<file path="config.mk">
export PLATFORM = asap7
export DESIGN_NAME = multicycle_alu
export DESIGN_NICKNAME = d
export VERILOG_FILES = /design/src/rtl/multicycle_alu.sv
export SDC_FILE = /design/constraint.sdc
export NUM_CORES = 1
export LEC_CHECK = 0
export BUFFER_PORTS_ARGS = -buffer_cell BUFx2_ASAP7_75t_R
export CORE_MARGIN = 3
export CORE_UTILIZATION = 42
export CORNER = BC
export CTS_BUF_LIST = BUFx16f_ASAP7_75t_R
export DETAILED_ROUTE_END_ITERATION = 10
export GPL_ROUTABILITY_DRIVEN = 0
export GPL_TIMING_DRIVEN = 0
export MAX_ROUTING_LAYER = M5
export PLACE_DENSITY = 0.59
export SYNTH_ARGS = -nofsm -noshare
export SYNTH_HDL_FRONTEND = slang
export SYNTH_SLANG_ARGS = --single-unit
</file>
<file path="constraint.sdc">
# times in ps, capacitances in fF
create_clock -name Clock -period 630 [get_ports Clock]
set_input_delay 63 -clock Clock [delete_from_list [all_inputs] [get_ports Clock]]
set_output_delay 63 -clock Clock [all_outputs]
set_load 1 [all_outputs]
</file>
<file path="src/rtl/multicycle_alu.sv">
// Registered WIDTH-bit ALU with narrow (WIDTH/2) mode and a {Z,C,N,O} flag register.
// MUL (shift-add) and DIVU (restoring) run one bit per cycle under a small FSM.
module multicycle_alu #(
  parameter int WIDTH = 16
) (
  input  logic             Clock,
  input  logic             Reset,
  input  logic             Start,
  input  logic [3:0]       Op,
  input  logic             Narrow,
  input  logic [WIDTH-1:0] A,
  input  logic [WIDTH-1:0] B,
  input  logic             WF,
  output logic             Busy,
  output logic             Done,
  output logic [WIDTH-1:0] Result,
  output logic [WIDTH-1:0] ResultHi,
  output logic [3:0]       FlagsOut,
  output logic [1:0]       DbgState
);
  // Handshake: a request is taken at any rising edge with Start=1 and Busy=0; Op, Narrow,
  // A, B and WF are captured there. Done pulses for exactly one cycle when Result,
  // ResultHi and FlagsOut are updated; a new request may be taken on that same edge.
  localparam int NW = WIDTH / 2;
  localparam int CW = $clog2(WIDTH);

  typedef enum logic [1:0] {IDLE = 2'd0, MUL = 2'd1, DIV = 2'd2} stateE;
  stateE state, stateNext;

  logic               accept, nR, wfR, lastIter;
  logic [CW-1:0]      cnt;
  logic [WIDTH-1:0]   lowMask, aE, bE, addB, raw, rawM, topBit;
  logic [WIDTH:0]     sum;
  logic               addCin, addCout, addOvf, cOut, oOut;
  logic [2*WIDTH-1:0] acc, mcand, accNext;
  logic [WIDTH-1:0]   mplier, rem, quo, divisor, remNext, quoNext, quoM;
  logic [WIDTH:0]     remShift;
  logic               remGe;

  function automatic logic msbOf(input logic [WIDTH-1:0] v, input logic nar);
    return nar ? v[NW-1] : v[WIDTH-1];
  endfunction

  function automatic logic [WIDTH-1:0] fitResult(input logic [WIDTH-1:0] v, input logic nar);
    return nar ? {{NW{v[NW-1]}}, v[NW-1:0]} : v;
  endfunction

  assign lowMask = Narrow ? {{NW{1'b0}}, {NW{1'b1}}} : '1;
  assign topBit  = Narrow ? {{NW{1'b0}}, 1'b1, {(NW-1){1'b0}}} : {1'b1, {(WIDTH-1){1'b0}}};
  assign aE      = A & lowMask;
  assign bE      = B & lowMask;
  assign accept  = Start && !Busy;
  assign lastIter = (cnt == (nR ? CW'(NW - 1) : CW'(WIDTH - 1)));

  // Single-cycle datapath; subtraction is A + ~B + 1 so C means "no borrow".
  always_comb begin
    addB    = (Op == 4'b0110) ? (~B & lowMask) : bE;
    addCin  = (Op == 4'b0110) ? 1'b1 : ((Op == 4'b0101) ? FlagsOut[2] : 1'b0);
    sum     = {1'b0, aE} + {1'b0, addB} + {{WIDTH{1'b0}}, addCin};
    addCout = Narrow ? sum[NW] : sum[WIDTH];
    addOvf  = (msbOf(aE, Narrow) == msbOf(addB, Narrow)) &&
              (msbOf(sum[WIDTH-1:0], Narrow) != msbOf(aE, Narrow));
    raw  = '0;
    cOut = FlagsOut[2];
    oOut = FlagsOut[0];
    unique case (Op)
      4'b0000: raw = aE;
      4'b0001: raw = bE;
      4'b0010: raw = ~aE;
      4'b0011: raw = ~bE;
      4'b0100, 4'b0101, 4'b0110: begin
        raw  = sum[WIDTH-1:0];
        cOut = addCout;
        oOut = addOvf;
      end
      4'b0111: raw = aE & bE;
      4'b1000: raw = aE | bE;
      4'b1001: raw = aE ^ bE;
      4'b1010: raw = ~(aE & bE);
      4'b1011: begin raw = aE << 1; cOut = msbOf(aE, Narrow); end
      4'b1100: begin raw = aE >> 1; cOut = aE[0]; end
      4'b1101: begin raw = (aE >> 1) | (msbOf(aE, Narrow) ? topBit : '0); cOut = aE[0]; end
      default: raw = '0;
    endcase
    rawM = raw & lowMask;
  end

  // One iteration of shift-add multiply and restoring divide.
  always_comb begin
    accNext  = acc + (mplier[0] ? mcand : '0);
    remShift = {rem, quo[WIDTH-1]};
    remGe    = (remShift >= {1'b0, divisor});
    remNext  = remGe ? WIDTH'(remShift - {1'b0, divisor}) : remShift[WIDTH-1:0];
    quoNext  = {quo[WIDTH-2:0], remGe};
    quoM     = nR ? {{NW{1'b0}}, quoNext[NW-1:0]} : quoNext;
  end

  always_ff @(posedge Clock) begin
    if (Reset) state <= IDLE;
    else       state <= stateNext;
  end

  always_comb begin
    stateNext = state;
    unique case (state)
      IDLE: if (accept && Op == 4'b1110)            stateNext = MUL;
            else if (accept && Op == 4'b1111 && bE != '0) stateNext = DIV;
      MUL, DIV: if (lastIter) stateNext = IDLE;
      default: stateNext = IDLE;
    endcase
  end

  always_comb begin
    Busy     = (state != IDLE);
    DbgState = state;
  end

  always_ff @(posedge Clock) begin
    if (Reset) begin
      Done <= 1'b0; Result <= '0; ResultHi <= '0; FlagsOut <= '0;
      nR <= 1'b0; wfR <= 1'b0; cnt <= '0;
      acc <= '0; mcand <= '0; mplier <= '0;
      rem <= '0; quo <= '0; divisor <= '0;
    end else begin
      Done <= 1'b0;
      if (accept) begin
        nR  <= Narrow;
        wfR <= WF;
        cnt <= '0;
        if (Op == 4'b1110) begin
          acc <= '0; mcand <= {{WIDTH{1'b0}}, aE}; mplier <= bE;
        end else if (Op == 4'b1111 && bE != '0) begin
          rem <= '0; divisor <= bE;
          quo <= Narrow ? (aE << NW) : aE;
        end else if (Op == 4'b1111) begin
          Result   <= '1;
          ResultHi <= aE;
          Done     <= 1'b1;
          if (WF) FlagsOut <= {1'b0, FlagsOut[2], 1'b1, 1'b1};
        end else begin
          Result   <= fitResult(rawM, Narrow);
          ResultHi <= '0;
          Done     <= 1'b1;
          if (WF) FlagsOut <= {(rawM == '0), cOut, msbOf(rawM, Narrow), oOut};
        end
      end else if (state == MUL) begin
        acc    <= accNext;
        mcand  <= mcand << 1;
        mplier <= mplier >> 1;
        cnt    <= cnt + 1'b1;
        if (lastIter) begin
          Done     <= 1'b1;
          Result   <= accNext[WIDTH-1:0];
          ResultHi <= nR ? '0 : accNext[2*WIDTH-1:WIDTH];
          if (wfR) begin
            if (nR) FlagsOut <= {(accNext[NW-1:0] == '0), (accNext[WIDTH-1:NW] != '0),
                                 accNext[NW-1], FlagsOut[0]};
            else    FlagsOut <= {(accNext[WIDTH-1:0] == '0), (accNext[2*WIDTH-1:WIDTH] != '0),
                                 accNext[WIDTH-1], FlagsOut[0]};
          end
        end
      end else if (state == DIV) begin
        rem <= remNext;
        quo <= quoNext;
        cnt <= cnt + 1'b1;
        if (lastIter) begin
          Done     <= 1'b1;
          Result   <= fitResult(quoM, nR);
          ResultHi <= remNext;
          if (wfR) FlagsOut <= {(quoM == '0), FlagsOut[2], msbOf(quoM, nR), 1'b0};
        end
      end
    end
  end
endmodule

</file>
* Word-level counts from Yosys, hierarchy flattened *
Cells that the tools add are included.

word-level totals
  output and inout bits = 40
  input port bits = 41
  logic and storage cells = 189
  register bits = 173

cells by class
  mux-type cells = 83
  magnitude comparators = 1
  add/sub/neg operators = 5
  reduce and logical (&&, ||, !) cells = 35
  bitwise logic cells = 13
  equality and inequality tests = 36

operators by type and width
  operator                                             number
  two-way mux 16 bit                                   39
  two-way mux 32 bit                                   7
  case mux 16 bit (12 select lines)                    1
  bitwise AND 16 bit                                   5
  two-way mux 4 bit                                    16
  inverter 16 bit                                      4
  zero test 16 bit                                     3
  adder 32 bit                                         1
  equality test 4 bit, second input constant           8
  nonzero test 16 bit                                  2
  adder 16 x 16 -> 17 bit                              1
  adder 17 x 1 -> 17 bit                               1
  >= comparator 17 x 16 -> 1 bit                       1
  equality test 4 x 3 -> 1 bit, second input constant  4
  OR 15 x 16 -> 16 bit                                 1
  OR 16 bit                                            1
  AND reduction 8 bit                                  2
  subtractor 16 bit                                    1
  bitwise XOR 16 bit                                   1
  two-way mux 1 bit                                    15
  != test 3 bit, second input constant                 5
  != test 2 bit, second input constant                 6
  nonzero test 2 bit                                   6
  AND reduction 11 bit                                 1
  other kinds (29)                                     41

* Depth between registers and ports, before layout *
  word-level depth = 14
  gate-level depth with buffers = 18
  mapped depth without buffers = 15

* Least setup slack after synthesis *
Ideal clock, no wire load.

  kind = register -> register
  start = register mplier[0]
  end = register FlagsOut[2]
  period minus slack after synthesis = 506.7 ps
  stages on the path, launching flop included = 19
  setup time = 6.6 ps
  path slack = 123.3 ps
  path buffers = 5
  data required time = 623.4 ps
  data arrival time = 500.1 ps
  path through = DFFHQNx1 -> BUFx4f -> BUFx2 -> BUFx2 -> BUFx2 -> BUFx2 -> NOR2x1 -> FAx1 -> OA21x2 -> OA222x2 -> AO221x1 -> OR4x1 -> AO21x1 -> OA211x2 -> OR3x1 -> OR5x1 -> OR5x1 -> OR5x1 -> AO211x2

between the ends
  cells in the longest elaborated chain, start to end = 8
  elaborated cells between the ends (all ways) = 9

ends and longest elaborated chain
  element                                                    RTL line  text
  start: declaration                                         36        logic [WIDTH-1:0] mplier, rem, quo, divisor, remNext, quoNext, quoM;
  start signal: assignment                                   149       mplier <= mplier >> 1;
  two-way mux 32 bit *                                       90        accNext = acc + (mplier[0] ? mcand : '0);
  adder 32 bit *                                             90
  nonzero test 16 bit or nonzero test 8 bit (tied branches)  158, 156
  two-way mux 4 bit *                                        156       if (nR) FlagsOut <= {(accNext[NW-1:0] == '0), (accNext[WIDTH-1:NW] != '0),
  two-way mux 4 bit *                                        155       if (wfR) begin
  two-way mux 4 bit *                                        151       if (lastIter) begin
  two-way mux 4 bit *                                        146       end else if (state == MUL) begin
  two-way mux 4 bit *                                        126       if (accept) begin
  end signal: assignment                                     144       if (WF) FlagsOut <= {(rawM == '0), cOut, msbOf(rawM, Narrow), oOut};
  end signal: assignment                                     156
  end signal: assignment                                     158       else FlagsOut <= {(accNext[WIDTH-1:0] == '0), (accNext[2*WIDTH-1:WIDTH] != '0),
  end: declaration                                           18        output logic [3:0] FlagsOut,

Mark *: on every way between the ends. The rest lies on a longest branch, timed or not. The select of a mux whose other input is x is not followed.
A chain may end at the register's enable or synchronous reset.

* Worst setup path after layout *
Same ends and word-level chain as after synthesis.

==> metrics.cfg <==
[synthesis]
synth_compound_area_share_pct = 33.43
synthArstFlopShare_pct = 0
yosysWarningCount = 1
ys_seq_area_share_pct = 19.70
netlist_top_cells_area = DFFHQNx1 20%, XNOR2x2 8.6%, AO21x1 5.6%, BUFx2 5.5%, OA21x2 5.1%
post_synth.cell_area_avg_sq_um = 0.1161
synth_top_area_share_pct = 19.70
synth_area_sq_um = 256.0
synthesis.nets = 2252
ys_ff_latch = 173
yosys.area.top_type = DFFHQNx1
syn_inst = 2206
synth_xor_area_share_pct = 9.345
synth_adder_area_share_pct = 1.936
synthFlopType = DFFHQNx1
yosys.area_share.simple_pct = 26.15
synth.distinct_cells = 44
synth_comb_area_leader = compound AO/OA/AOI/OAI gates

[route]
drtPass1Iterations = 4
antenna_left = 0
m2Wirelength_microns = 3080
wl_m3_microns = 4162
avgRoutedWirePerCell_microns = 3.372
drt_wl_total_microns = 8384
vias = 22530
drt-initial-drc-count = 561
drc = 0
wl_m4_microns = 871
via_per_inst = 9.062

[final_layout]
area.growth.synth_to_final_pct = 7.044
stdcell_count = 2486
fin_nets = 2340
final_common_cell = BUFx2
n_fill_cell = 3130
drive_gt1_share_pct = 40.42
design_area_sq_um = 274.1
antenna_cells = 0
postLayoutCoreUtil_pct = 45.80
layout_common_cells = 263 x BUFx2, 204 x INVx1, 173 x DFFHQNx1, 163 x AO21x1, 138 x XNOR2x2

[clock_tree]
cts_tree = built
clk_latency_ps = 54
clk_pin_slew_ps = 11
ctsLongestPathBuffers = 2
postCtsSetupBuffers = 0
clock-sinks = 173
cts_resized = 0
clockRootBuffer = BUFx16f
htreeDepth = 4
holdBufCountCts = 0
numCtsBuffers = 17

[timing]
slew_violations = 0
rsz0062_at_grt = no
fmax_ghz = 1.704
maxSlewHeadroom_pct = 74.96
fin_setup_tns_ps = 0
worstMarginPinSlew_ps = 80.13
fin_crit_sh_pct = 93.15
hold_viol = 0
clock_skew_ps = 9.462
min_period_ps = 586.8
finalSetupViolCount = 0

[setup_path]
worstPathCellList = BUFx4f > BUFx2 > BUFx2 > BUFx2 > BUFx2 > NOR2x1 > FAx1 > OA21x2 > OA222x2 > AO221x1 > OR4x1 > AO31x2 > AND2x2 > XNOR2x2 > OR5x1 > OR5x1 > OR5x1 > AO211x2
worstSetupPathType = reg2reg
regToRegEndpoint = FlagsOut[2]
rr_worst_depth = 18
max_stage_delay_ps = 43
crit_path_top_delay_cell = DFFHQNx1
startpoint = mplier[0]
cp.arrival_ps = 630
path_max_fanout = 10
reg2reg_from = mplier[0]
cp-end-kind = flip-flop
r2r_slack_ps = 43
cp_common_cell = BUFx2
crit_required_ps = 673
cp-start-kind = flip-flop

[global_routing]
grt_pass1_vias = 18840
grt_pass1_wl_microns = 11910
grt_start_max_net_pins = 17
grt_util_all_layers_pct = 13.39
grt-ovfl-total = 0

[min_path]
holdPathEnd = mplier[12]
hold_depth = 1
hold_path.class = reg2reg
hp-start = mplier[12]

[place]
dpl.hpwl_microns = 6568
port_buffers = 69
place_area_sq_um = 266.3
dpl.cell_count = 2455

[die]
core_sq_um = 598.4
row_count = 90
start_util_pct = 42.79
die_area_sq_um = 941.9
die_w_microns = 30.69
boundaryPins = 81
die_h_microns = 30.69

[power_and_ir_drop]
p_leak_nw = 191.8
ir_drop_mv = 3.255
finalPower_mw = 1.306
p_per_area_mw_per_mm2 = 4767

[run_status]
status = completed

[run]
drv_cap = 0

area by class of cell:
| cell class | count | area, sq um | area share [%] |
|---|---|---|---|
| sequential | 173 | 50.45 | 18.41 |
| buffer | 205 | 15.28 | 5.575 |
| timing repair buffer | 69 | 5.030 | 1.835 |
| clock buffer | 20 | 6.415 | 2.341 |
| multi-input combinational | 1625 | 181.4 | 66.20 |
| inverter | 203 | 8.879 | 3.240 |
| clock inverter | 11 | 1.341 | 0.4894 |
| tap | 180 | 5.249 | 1.915 |
worst max-delay path by stage:
stage	endpoint	slack [ps]	cells after the start
6_report	FlagsOut[2]	43	18
5_1_grt	FlagsOut[2]	32	18
4_1_cts	FlagsOut[2]	47	18
3_5_place_dp	FlagsOut[2]	52	18
3_3_place_gp	FlagsOut[2]	50	18
2_1_floorplan	FlagsOut[2]	123	18
synthesized netlist by cell type, drive strengths merged (6+ instances only):
library cell	instances
BUF	205
INV	203
DFFHQN	173
AO21	163
XNOR2	140
OA21	127
AND2	121
NAND2	121
NOR2	118
OR3	107
OA211	103
AND3	80
AO221	64
AO32	59
AOI21	53
OR4	49
OR2	47
AND4	35
OR5	32
AOI211	31
MAJ	30
OAI21	25
AOI22	14
AO211	13
AO31	12
OA22	11
AO22	10
XOR2	9
AND5	8
AO33	6
AOI221	6
NAND3	6
routing by layer:
metal / vias to the layer above / GRT usage (%) / share of wire, %
M1: 8106 / - / -
M2: 12520 / 23.04 / 37
M3: 1693 / 21.49 / 50
M4: 207 / 2.685 / 10
M5: 0 / 2.402 / 3.2
M6: 0 / - / 0
M7: - / - / 0
per-stage QoR:
step	setup slack, ps	hold WS (ps)
final	43.17	39.80
after global routing	32.28	40.48
after CTS	46.51	32.77
after detailed placement	51.58	39.42
after global placement	49.74	39.74
after floorplan	123.3	38.22
critical path, delay by kind of cell (launching register included):
family,cells,cell delay [ps]
and+or+nand+nor,6,171
buffers and inverters,5,159
DFF,1,43
adders and majority gates,1,35
xor gates and xnor gates,1,31
AOI/OAI and AO/OA,5,127
kinds of logic after synthesis:
group / count (synthesis)
compound gates: 712
xor+xnor: 149
fa+ha+maj: 35
buf+inv: 408
flops: 173
simple gates: 729
state kept, by name (all words and copies together) (netlist names):
signal and cells:
acc 32, mcand 32, ResultHi 16, Result 16
divisor 16, mplier 16, quo 16, rem 16
FlagsOut 4, cnt 4, DbgState 2, Done 1
nR 1, wfR 1
power by group:
group,leakage (nW),internal (mW),total [mW],switching (mW)
sequential,28.4,0.435,0.445,0.0102
clock,7.19,0.300,0.498,0.199
combinational,156,0.166,0.363,0.197
No activity file was read; power rests on OpenSTA's default activity.
